==> config.mk <==
export PLATFORM = asap7
export DESIGN_NAME = transmissor_stdout
export DESIGN_NICKNAME = d
export VERILOG_FILES = /design/src/rtl/stdout_pkg.sv /design/src/rtl/fifo_stdout.sv /design/src/rtl/transmissor_stdout.sv
export SDC_FILE = /design/constraint.sdc
export NUM_CORES = 1
export LEC_CHECK = 0
export ABC_CLOCK_PERIOD_IN_PS = 470
export BUFFER_PORTS_ARGS = -buffer_cell BUFx2_ASAP7_75t_R
export CORE_MARGIN = 1
export CORE_UTILIZATION = 61
export CORNER = BC
export CTS_BUF_LIST = BUFx2_ASAP7_75t_R
export DETAILED_ROUTE_END_ITERATION = 10
export PLACE_DENSITY = 0.84
export RECOVER_POWER = 25
export SLEW_MARGIN = 20
export SYNTH_ARGS = -nofsm -noshare
export SYNTH_HDL_FRONTEND = slang
export SYNTH_SLANG_ARGS = --single-unit
==> constraint.sdc <==
# times in ps, capacitances in fF
create_clock -name clk -period 470 [get_ports clk]
set_clock_uncertainty 15 [all_clocks]
set_input_delay 0 -clock clk [delete_from_list [all_inputs] [get_ports clk]]
set_output_delay 0 -clock clk [all_outputs]
set_load 2 [all_outputs]
==> src/rtl/stdout_pkg.sv <==
// Shared definitions for the stdout serial console: FSM encoding, data width, idle level.
// Optional build macro used by the consumers of this package: STDOUT_PARIDADE_EN.
package stdout_pkg;

  typedef enum logic [2:0] {
    OCIOSO   = 3'd0,
    INICIO   = 3'd1,
    DADOS    = 3'd2,
    PARIDADE = 3'd3,
    PARADA   = 3'd4
  } estado_t;

  localparam int   BITS_DADOS   = 8;
  localparam logic LINHA_OCIOSA = 1'b1;

endpackage

==> src/rtl/fifo_stdout.sv <==
// Byte FIFO with first-word-fall-through head; a push on a full FIFO is accepted only
// when a pop frees a slot on the same edge.
module fifo_stdout #(
  parameter int PROF_FIFO = 4
) (
  input  logic       clk,
  input  logic       rst_n,
  input  logic       push,
  input  logic [7:0] dado_in,
  input  logic       pop,
  output logic [7:0] dado_out,
  output logic       vazia,
  output logic       cheia
);

  localparam int PW = $clog2(PROF_FIFO);

  logic [7:0]    mem [PROF_FIFO];
  logic [PW-1:0] wr_ptr;
  logic [PW-1:0] rd_ptr;
  logic [PW:0]   cont;
  logic          do_pop;
  logic          do_push;

  assign vazia    = (cont == '0);
  assign cheia    = (cont == (PW+1)'(PROF_FIFO));
  assign do_pop   = pop & ~vazia;
  assign do_push  = push & (~cheia | do_pop);
  assign dado_out = mem[rd_ptr];

  always_ff @(posedge clk) begin
    if (do_push) mem[wr_ptr] <= dado_in;
  end

  // Pointers wrap naturally because the depth is a power of two.
  always_ff @(posedge clk or negedge rst_n) begin
    if (!rst_n) begin
      wr_ptr <= '0;
      rd_ptr <= '0;
      cont   <= '0;
    end else begin
      if (do_push) wr_ptr <= wr_ptr + 1'b1;
      if (do_pop)  rd_ptr <= rd_ptr + 1'b1;
      case ({do_push, do_pop})
        2'b10:   cont <= cont + 1'b1;
        2'b01:   cont <= cont - 1'b1;
        default: cont <= cont;
      endcase
    end
  end

endmodule

==> src/rtl/transmissor_stdout.sv <==
// Stdout console: buffers stored bytes in a FIFO and sends them as 8N1 serial frames.
// Define STDOUT_PARIDADE_EN to insert an even-parity bit (8E1 frames).
module transmissor_stdout
  import stdout_pkg::*;
#(
  parameter int CLKS_POR_BIT = 16,
  parameter int PROF_FIFO    = 4
) (
  input  logic        clk,
  input  logic        rst_n,
  input  logic [31:0] stdout,
  input  logic        stdout_we,
  output logic        tx,
  output logic        ocupado,
  output logic        fifo_cheia,
  output logic        transbordo
);

  localparam int BW = (CLKS_POR_BIT > 1) ? $clog2(CLKS_POR_BIT) : 1;

  estado_t         estado;
  logic [BW-1:0]   baud;
  logic [2:0]      bit_cnt;
  logic [7:0]      shift;
  logic [7:0]      cabeca;
  logic            vazia;
  logic            baud_fim;
  logic            pop;
  logic            bits_sobra_unused;

  assign bits_sobra_unused = ^stdout[31:8];
  assign baud_fim = (baud == BW'(CLKS_POR_BIT - 1));
  assign ocupado  = (estado != OCIOSO);
  // The FSM pops exactly when it loads a new byte: from idle, or at the end of a stop bit.
  assign pop = ~vazia & ((estado == OCIOSO) | ((estado == PARADA) & baud_fim));

  fifo_stdout #(.PROF_FIFO(PROF_FIFO)) u_fifo (
    .clk      (clk),
    .rst_n    (rst_n),
    .push     (stdout_we),
    .dado_in  (stdout[7:0]),
    .pop      (pop),
    .dado_out (cabeca),
    .vazia    (vazia),
    .cheia    (fifo_cheia)
  );

  always_ff @(posedge clk) begin
    if (pop)
      shift <= cabeca;
    else if ((estado == DADOS) && baud_fim)
      shift <= shift >> 1;
  end

`ifdef STDOUT_PARIDADE_EN
  logic paridade;

  always_ff @(posedge clk) begin
    if (pop) paridade <= ^cabeca;
  end
`endif

  always_ff @(posedge clk or negedge rst_n) begin
    if (!rst_n) begin
      estado     <= OCIOSO;
      tx         <= LINHA_OCIOSA;
      baud       <= '0;
      bit_cnt    <= '0;
      transbordo <= 1'b0;
    end else begin
      if (stdout_we && fifo_cheia && !pop) transbordo <= 1'b1;
      case (estado)
        OCIOSO: begin
          tx <= LINHA_OCIOSA;
          if (!vazia) begin
            baud    <= '0;
            bit_cnt <= '0;
            estado  <= INICIO;
            tx      <= 1'b0;
          end
        end
        INICIO: begin
          if (baud_fim) begin
            baud   <= '0;
            estado <= DADOS;
            tx     <= shift[0];
          end else begin
            baud <= baud + 1'b1;
          end
        end
        DADOS: begin
          if (baud_fim) begin
            baud    <= '0;
            bit_cnt <= bit_cnt + 1'b1;
            if (bit_cnt == 3'(BITS_DADOS - 1)) begin
`ifdef STDOUT_PARIDADE_EN
              estado <= PARIDADE;
              tx     <= paridade;
`else
              estado <= PARADA;
              tx     <= 1'b1;
`endif
            end else begin
              tx <= shift[1];
            end
          end else begin
            baud <= baud + 1'b1;
          end
        end
`ifdef STDOUT_PARIDADE_EN
        PARIDADE: begin
          if (baud_fim) begin
            baud   <= '0;
            estado <= PARADA;
            tx     <= 1'b1;
          end else begin
            baud <= baud + 1'b1;
          end
        end
`endif
        PARADA: begin
          if (baud_fim) begin
            baud <= '0;
            if (!vazia) begin
              bit_cnt <= '0;
              estado  <= INICIO;
              tx      <= 1'b0;
            end else begin
              estado <= OCIOSO;
              tx     <= LINHA_OCIOSA;
            end
          end else begin
            baud <= baud + 1'b1;
          end
        end
        default: begin
          estado <= OCIOSO;
          tx     <= LINHA_OCIOSA;
          baud   <= '0;
        end
      endcase
    end
  end

endmodule

==> asap7_excerpts/config.mk <==
# Excerpt of asap7/config.mk
# The design's config.mk overrides what is set with ?=.
export DONT_USE_CELLS          = *x1p*_ASAP7* *xp*_ASAP7*
export DONT_USE_CELLS          += SDF* ICG*
export PLACE_DENSITY ?= 0.60
export MIN_ROUTING_LAYER       ?= M2
export MIN_CLK_ROUTING_LAYER   ?= M4
export MAX_ROUTING_LAYER       ?= M7
==> asap7_excerpts/tech.lef <==
# Excerpt of asap7/lef/asap7_tech_1x_201209.lef
LAYER M2
  TYPE ROUTING ;
  DIRECTION HORIZONTAL ;
  WIDTH 0.018 ;
  PITCH 0.045 0.036 ;
END M2
LAYER M3
  TYPE ROUTING ;
  DIRECTION VERTICAL ;
  PITCH 0.036 ;
  WIDTH 0.018 ;
END M3
LAYER M4
  TYPE ROUTING ;
  DIRECTION HORIZONTAL ;
  PITCH 0.048 ;
  WIDTH 0.024 ;
END M4
LAYER M5
  TYPE ROUTING ;
  DIRECTION VERTICAL ;
  PITCH 0.048 ;
  WIDTH 0.024 ;
END M5
LAYER M6
  TYPE ROUTING ;
  DIRECTION HORIZONTAL ;
  PITCH 0.064 ;
  WIDTH 0.032 ;
END M6
LAYER M7
  TYPE ROUTING ;
  DIRECTION VERTICAL ;
  PITCH 0.064 ;
  WIDTH 0.032 ;
  TYPE ROUTING ;
  DIRECTION VERTICAL ;
END M7
# Excerpt of asap7/lef/asap7sc7p5t_28_R_1x_220121a.lef
SITE asap7sc7p5t
  CLASS CORE ;
  SIZE 0.054 BY 0.270 ;
END asap7sc7p5t
==> asap7_excerpts/setRC.tcl <==
# Excerpt of asap7/setRC.tcl
# Resistance in kohm and capacitance in fF, per um of wire. Final timing uses extracted values instead.
set_layer_rc -layer M2 -resistance 4.62311E-02 -capacitance 1.84542E-01
set_layer_rc -layer M3 -resistance 3.63251E-02 -capacitance 1.53955E-01
set_layer_rc -layer M4 -resistance 2.03083E-02 -capacitance 1.89434E-01
set_layer_rc -layer M5 -resistance 1.93005E-02 -capacitance 1.71593E-01
set_layer_rc -layer M6 -resistance 1.18619E-02 -capacitance 1.76146E-01
set_layer_rc -layer M7 -resistance 1.25311E-02 -capacitance 1.47030E-01
set_wire_rc -signal -resistance 3.23151E-02 -capacitance 1.73323E-01
set_wire_rc -clock -resistance 5.13971E-02 -capacitance 1.44549E-01
==> asap7_excerpts/cells.lib <==
/* Excerpt of the cell library that the flow read, with its values unchanged. It holds, for a
   selection of cell families, the type with the most total area after synthesis. Some cells of the
   worst setup path after synthesis are included. Some of that path's arcs have their delay table,
   in full. Further tables are examples, with their first few index points only. All files have the
   units and conditions of the first. Other cells, attributes and tables are omitted. */
/* asap7/lib/NLDM/asap7sc7p5t_AO_RVT_FF_nldm_211120.lib.gz */
library (asap7sc7p5t_AO_RVT_FF_nldm_211120) {
  delay_model : table_lookup;
  capacitive_load_unit (1,ff);
  leakage_power_unit : "1pW";
  time_unit : "1ps";
  voltage_unit : "1V";
  input_threshold_pct_fall : 50;
  input_threshold_pct_rise : 50;
  nom_temperature : 0;
  nom_voltage : 0.77;
  output_threshold_pct_fall : 50;
  output_threshold_pct_rise : 50;
  slew_lower_threshold_pct_fall : 10;
  slew_lower_threshold_pct_rise : 10;
  slew_upper_threshold_pct_fall : 90;
  slew_upper_threshold_pct_rise : 90;
  operating_conditions (PVT_0P77V_0C) {
    process : 1;
    temperature : 0;
    voltage : 0.77;
  }
  lu_table_template (delay_template_7x7_x1) {
    variable_1 : input_net_transition;
    variable_2 : total_output_net_capacitance;
  }
  cell (AO21x1_ASAP7_75t_R) {
    area : 0.08748;
    leakage_power () {
      value : 82.0151;
    }
    pin (Y) {
      direction : output;
      function : "(A1 * A2) + (B)";
    }
    pin (A1) {
      direction : input;
      capacitance : 0.620008;
    }
    pin (A2) {
      direction : input;
      capacitance : 0.634173;
    }
    pin (B) {
      direction : input;
      capacitance : 0.634463;
    }
  }
  cell (AOI21x1_ASAP7_75t_R) {
    area : 0.11664;
    pin (Y) {
      direction : output;
      function : "(!A1 * !B) + (!A2 * !B)";
      timing () {
        related_pin : "A2";
        timing_sense : negative_unate;
        timing_type : combinational;
        cell_rise (delay_template_7x7_x1) {
          index_1 ("5, 10, 20, 40, 80, 160, 320");
          index_2 ("0.36, 0.72, 1.44, 2.88, 5.76, 11.52, 23.04");
          values ( \
            "6.61904, 7.57595, 9.43794, 13.1391, 20.4504, 35.0378, 64.2007", \
            "7.76555, 8.77546, 10.6628, 14.3608, 21.6687, 36.3202, 65.4578", \
            "9.39493, 10.5845, 12.7651, 16.7629, 24.143, 38.7732, 67.8957", \
            "11.7534, 13.1869, 15.8286, 20.4805, 28.7235, 43.594, 72.5818", \
            "15.2158, 17.0023, 20.3459, 26.1667, 36.0269, 52.7429, 82.5106", \
            "20.6427, 22.9044, 27.1395, 34.3163, 46.5634, 66.3428, 100.886", \
            "29.273, 32.1719, 37.6842, 47.0505, 62.379, 87.3435, 128.041" \
          );
        }
      }
    }
    pin (A1) {
      direction : input;
      capacitance : 1.23979;
    }
    pin (A2) {
      direction : input;
      capacitance : 1.08977;
    }
    pin (B) {
      direction : input;
      capacitance : 1.24162;
    }
  }
}
/* asap7/lib/NLDM/asap7sc7p5t_INVBUF_RVT_FF_nldm_220122.lib.gz */
library (asap7sc7p5t_INVBUF_RVT_FF_nldm_211120) {
  cell (INVx1_ASAP7_75t_R) {
    area : 0.04374;
    leakage_power () {
      value : 32.6162;
    }
    pin (Y) {
      direction : output;
      function : "!A";
    }
    pin (A) {
      direction : input;
      capacitance : 0.683716;
    }
  }
}
/* asap7/lib/NLDM/asap7sc7p5t_OA_RVT_FF_nldm_211120.lib.gz */
library (asap7sc7p5t_OA_RVT_FF_nldm_211120) {
  power_lut_template (power_template_7x7_x1) {
    variable_1 : input_transition_time;
    variable_2 : total_output_net_capacitance;
  }
  cell (OA211x2_ASAP7_75t_R) {
    area : 0.11664;
    leakage_power () {
      value : 109.87;
    }
    pin (Y) {
      direction : output;
      function : "(A1 * B * C) + (A2 * B * C)";
      internal_power () {
        related_pin : "C";
        when : "(!A1 * A2 * B)";
        rise_power (power_template_7x7_x1) {
          index_1 ("5, 10");
          index_2 ("1.44, 2.88");
          values ( \
            "0.241871, 0.248194", \
            "0.239628, 0.245737" \
          );
        }
      }
    }
    pin (A1) {
      direction : input;
      capacitance : 0.541166;
    }
    pin (A2) {
      direction : input;
      capacitance : 0.570419;
    }
    pin (B) {
      direction : input;
      capacitance : 0.437017;
    }
    pin (C) {
      direction : input;
      capacitance : 0.447261;
    }
  }
}
/* asap7/lib/NLDM/asap7sc7p5t_SIMPLE_RVT_FF_nldm_211120.lib.gz */
library (asap7sc7p5t_SIMPLE_RVT_FF_nldm_250407) {
  cell (NAND2x1_ASAP7_75t_R) {
    area : 0.08748;
    cell_leakage_power : 73.0228;
    leakage_power () {
      value : 73.0228;
    }
    pin (Y) {
      direction : output;
      function : "(!A) + (!B)";
    }
    pin (A) {
      direction : input;
      capacitance : 1.07898;
    }
    pin (B) {
      direction : input;
      capacitance : 1.08055;
    }
  }
}
/* asap7/lib/NLDM/asap7sc7p5t_SEQ_RVT_FF_nldm_220123.lib */
library (asap7sc7p5t_SEQ_RVT_FF_nldm_220123) {
  lu_table_template (delay_template_7x7) {
    variable_1 : input_net_transition;
    variable_2 : total_output_net_capacitance;
  }
  power_lut_template (passive_power_template_7x1) {
    variable_1 : input_transition_time;
  }
  cell (DFFASRHQNx1_ASAP7_75t_R) {
    area : 0.37908;
    pin (QN) {
      direction : output;
      function : "IQN";
      timing () {
        related_pin : "CLK";
        timing_sense : non_unate;
        timing_type : rising_edge;
        cell_fall (delay_template_7x7) {
          index_1 ("5, 10, 20, 40, 80, 160, 320");
          index_2 ("0.72, 1.44, 2.88, 5.76, 11.52, 23.04, 46.08");
          values ( \
            "36.5224, 40.4407, 46.7566, 56.3899, 71.9257, 99.6584, 153.253", \
            "38.0546, 41.9779, 48.2945, 57.9249, 73.4601, 101.169, 154.744", \
            "40.8568, 44.7739, 51.0991, 60.73, 76.2625, 103.966, 157.508", \
            "45.0069, 48.9207, 55.2367, 64.8754, 80.4174, 108.155, 161.747", \
            "50.5199, 54.4289, 60.7485, 70.3828, 85.9414, 113.695, 167.257", \
            "57.7569, 61.6462, 67.9493, 77.5765, 93.1119, 120.851, 174.49", \
            "66.8251, 70.6945, 76.9778, 86.5942, 102.135, 129.85, 183.41" \
          );
        }
      }
    }
    pin (CLK) {
      direction : input;
      capacitance : 0.503152;
    }
    pin (D) {
      direction : input;
      capacitance : 0.623429;
    }
    pin (RESETN) {
      direction : input;
      capacitance : 0.802909;
    }
    pin (SETN) {
      direction : input;
      capacitance : 1.16446;
    }
    ff (IQN,IQNN) {
      clear : "!SETN";
      clocked_on : "CLK";
      next_state : "!D";
      preset : "!RESETN";
    }
  }
  cell (DFFHQNx1_ASAP7_75t_R) {
    area : 0.2916;
    leakage_power () {
      value : 150.698;
    }
    pin (QN) {
      direction : output;
      function : "IQN";
    }
    pin (CLK) {
      direction : input;
      capacitance : 0.52201;
      internal_power () {
        when : "(!D * !QN)";
        fall_power (passive_power_template_7x1) {
          index_1 ("5, 10");
          values ( \
            "0.729938, 0.724046" \
          );
        }
      }
    }
    pin (D) {
      direction : input;
      capacitance : 0.62135;
    }
    ff (IQN,IQNN) {
      clocked_on : "CLK";
      next_state : "!D";
    }
  }
}
== The excerpt's cells in the synthesized netlist ==
{| class="wikitable"
|+ Instances and area
! library cell !! count !! area of all instances (µm²)
|-
| DFFHQNx1 || 40 || 11.664
|-
| DFFASRHQNx1 || 19 || 7.203
|-
| OA211x2 || 49 || 5.715
|-
| AO21x1 || 59 || 5.161
|-
| INVx1 || 57 || 2.493
|-
| NAND2x1 || 17 || 1.487
|-
| AOI21x1 || 3 || 0.350
|-
| other types (29) || 118 || 12.670
|-
| all cells || 362 || 46.743
|}

== Worst setup path after synthesis, arc by arc ==
No wires, ideal clock.

* Path type: reg-to-reg
* Clock arrival at the launching flip-flop: 0.0 ps

{| class="wikitable"
|+ Arc by arc
! library cell !! timing arc !! edges !! input slew (ps) !! fanout !! output load (fF) !! arc delay (ps)
|-
| DFFASRHQNx1 || CLK to QN || rise to fall || 0.0 || 5 || 4.54 || 50.8
|-
| OR4x1 || C to Y || fall to fall || 34.7 || 2 || 1.90 || 34.3
|-
| BUFx6f || A to Y || fall to fall || 16.3 || 10 || 7.85 || 17.9
|-
| AOI21x1 || A2 to Y || fall to rise || 10.3 || 4 || 2.54 || 13.6
|-
| BUFx3 || A to Y || rise to rise || 23.9 || 10 || 6.20 || 21.5
|-
| XNOR2x2 || B to Y || rise to rise || 15.8 || 1 || 0.94 || 22.5
|-
| AO211x2 || A2 to Y || rise to rise || 7.7 || 1 || 0.62 || 19.2
|}

* Arrival: 179.8 ps
* Data required time: 440.3 ps
* Path slack: 260.5 ps

==> impl_metrics.env <==
export IMPL_cts_clk_slew_worst_paths_ps=23
export IMPL_seq_power_share_pct=48.7
export IMPL_fin_crit_ps=285
export IMPL_yosys_area_top_type="DFFHQNx1"
export IMPL_comb_power_share_pct=35.6
export IMPL_drt_wl_total_um=782
export IMPL_post_cts_resized=0
export IMPL_vias=3358
export IMPL_r2r_end="u_fifo.wr_ptr[1]$_DFFE_PN0P_"
export IMPL_grt_usage_pct=8.97
export IMPL_cts_tree="done"
export IMPL_cp_required_ps=455
export IMPL_die_x_um=10.8
export IMPL_crit_type="reg -> out"
export IMPL_core_area_um2=75.1
export IMPL_ys_seq_area_share_pct=40.4
export IMPL_async_reset_ff_share_pct=32.2
export IMPL_drt_first_iter_violations=145
export IMPL_cts_root_buf="BUFx2"
export IMPL_antenna_cells=0
export IMPL_setup_viol=0
export IMPL_syn_area_um2=46.7
export IMPL_first_pass_iters=4
export IMPL_die_h_um=10.8
export IMPL_grt_overflow=0
export IMPL_synth_commonest_cells="AO21x1 (59), INVx1 (57), OA211x2 (49)"
export IMPL_drive_above_1_share_pct=31.8
export IMPL_cts_sinks=59
export IMPL_ant_nets=0
export IMPL_start_util_pct=62.2
export IMPL_numCtsBuffers=9
export IMPL_avgSynthCellArea_um2=0.129
export IMPL_post_synth_top_area_fraction_pct=25.0
export IMPL_fmax_ghz=3.50
export IMPL_slew_violations=0
export IMPL_ys_seq_elements=59
export IMPL_area_growth_pct=9.48
export IMPL_grt_pass1_vias=3161
export IMPL_dpl_hpwl_um=539
export IMPL_min_path_cells=5
export IMPL_reg2reg_depth=5
export IMPL_vdd_ir_drop_max_mv=2.40
export IMPL_maxSlewHeadroom_pct=34.2
export IMPL_n_fill_cell=398
export IMPL_setup_ws_ps=185
export IMPL_clk_latency_ps=44
export IMPL_r2r_start="baud[0]$_DFFE_PN0P_"
export IMPL_worstHoldStart="stdout[7]"
export IMPL_status="finished clean"
export IMPL_start_kind="register"
export IMPL_hold_end="u_fifo.mem[3][7]$_DFFE_PP_"
export IMPL_viasPerCell=7.10
export IMPL_io_buffer_count=14
export IMPL_rsz0062_at_grt="no"
export IMPL_grt_max_degree=41
export IMPL_drv_cap=0
export IMPL_yosysMostFrequentCell="AO21x1"
export IMPL_post_drt_wl_per_cell_um=1.65
export IMPL_worstHoldPathType="in -> reg"
export IMPL_fin_tns_setup_ps=0
export IMPL_synth_main_ff_cell="DFFHQNx1"
export IMPL_critPathArrivalTime_ps=270
export IMPL_intPower_mw=0.439
export IMPL_yosys_warnings=1
export IMPL_route_detailed_drc=0
export IMPL_p_clk_share_pct=15.7
export IMPL_synthCells=362
export IMPL_yosys_top_cells_area="DFFHQNx1 (25%), DFFASRHQNx1 (15%), OA211x2 (12%), AO21x1 (11%), INVx1 (5.3%)"
export IMPL_clock_path_buffers=2
export IMPL_switching_share_pct=33.0
export IMPL_finalHoldViolCount=0
export IMPL_tightest_slew_ps=211
export IMPL_ff2ff_setup_slack_ps=187
export IMPL_final_nets=439
export IMPL_gp_congestion=0.526
export IMPL_die_area_um2=116
export IMPL_fin_crit_sh_pct=60.7
export IMPL_htreeDepth=3
export IMPL_powerDensity_nw_per_um2=12800
export IMPL_synth_cell_types=36
export IMPL_rows=32
export IMPL_grt_pass1_wl_um=1360
export IMPL_cp_end_kind="primary output"
export IMPL_p_switching_mw=0.216
export IMPL_place_ws_ps=193
export IMPL_num_io_pins=39
export IMPL_leakagePower_nw=28.8
export IMPL_critPathMaxFanout=40
-- per-layer routing --
layer  track usage, %  routed length, um
M7                  0                  0
M6                  0                  0
M5               2.46                 13
M4               2.44                 62
M3               18.7                408
M2               20.1                298
-- power by group through the flow --
stage,Sequential [mW],Combinational (mW),Clock (mW)
floorplan,0.314,0.216,0
global placement,0.325,0.222,0
detailed placement,0.326,0.227,0
CTS,0.319,0.231,0.103
global route,0.322,0.245,0.109
finish,0.319,0.233,0.103
-- flip-flops by register name, summed over array words and instances, names as in the netlist --
| register | cells |
|---|---|
| baud | 4 |
| bit_cnt | 3 |
| estado | 3 |
| shift | 8 |
| transbordo | 1 |
| tx | 1 |
| u_fifo.cont | 3 |
| u_fifo.mem | 32 |
| u_fifo.rd_ptr | 2 |
| u_fifo.wr_ptr | 2 |
-- worst max-delay path by stage --
stage | cells after the start | slack, ps | end | startpoint
2_1_floorplan | 6 | 260 | u_fifo.cont[0]$_DFFE_PN0P_ | baud[1]$_DFFE_PN0P_
3_3_place_gp | 5 | 195 | u_fifo.wr_ptr[1]$_DFFE_PN0P_ | baud[0]$_DFFE_PN0P_
3_5_place_dp | 5 | 193 | u_fifo.wr_ptr[1]$_DFFE_PN0P_ | baud[0]$_DFFE_PN0P_
4_1_cts | 5 | 190 | u_fifo.cont[0]$_DFFE_PN0P_ | baud[0]$_DFFE_PN0P_
5_1_grt | 4 | 177 | fifo_cheia | u_fifo.cont[1]$_DFFE_PN0P_
6_report | 4 | 185 | fifo_cheia | u_fifo.cont[1]$_DFFE_PN0P_
-- metrics by stage --
step | cell area [um^2] | utilization, % | instances | hold slack, ps | power, mW
6_report | 51.2 | 68.1 | 473 | 2.38 | 0.654
5_1_grt | 51.2 | 68.1 | 473 | 0.757 | 0.676
4_1_cts | 51.2 | 68.1 | 473 | 0.722 | 0.653
3_5_place_dp | 48.3 | 64.3 | 433 | -5.25 | 0.552
3_3_place_gp | 48.3 | 64.3 | 433 | -5.41 | 0.547
2_1_floorplan | 47.5 | - | 380 | -40.8 | 0.530
-- cell families after synthesis --
| family | count (synthesis) | share of synthesized area (%) |
|---|---|---|
| buf+inv | 83 | 9.98 |
| other cells | 1 | 0.0936 |
| xor+xnor | 6 | 2.06 |
| simple gates | 69 | 14.0 |
| flops | 59 | 40.4 |
| compound gates | 144 | 33.5 |
-- timing repair --
| item | CTS | global route |
|---|---|---|
| setup buffers | 0 | 0 |
| hold endpoints to repair | 57 | 0 |
| hold buffers | 24 | 0 |
-- worst max-delay path, stage by stage, from the launching register on --
cell and delay (ps):
DFFASRHQNx1 65, AND2x2 27, NAND2x1 79, INVx1 16
BUFx2 22
-- layout make-up --
type / count / area (um^2) / share of cell area, %
clock buffers: 11 / 0.802 / 1.57
clock inverters: 5 / 0.292 / 0.570
inverters: 57 / 2.49 / 4.87
multi-input cells: 219 / 23.2 / 45.3
flip-flops and latches: 59 / 18.9 / 36.9
well taps: 64 / 1.87 / 3.65
tie cells: 19 / 0.831 / 1.62
repair buffers: 39 / 2.86 / 5.58
-- layout by cell type (no fill, tap or decap), types with 7 or more instances in the layout --
cell	count
DFFASRHQNx1	19
OAI21x1	7
OA21x2	9
OA211x2	49
DFFHQNx1	40
AO21x1	59
NOR2x1	13
AND3x1	14
TIEHIx1	19
BUFx2	49
INVx1	58
NAND2x1	17
No activity file was read; power rests on OpenSTA's default activity.
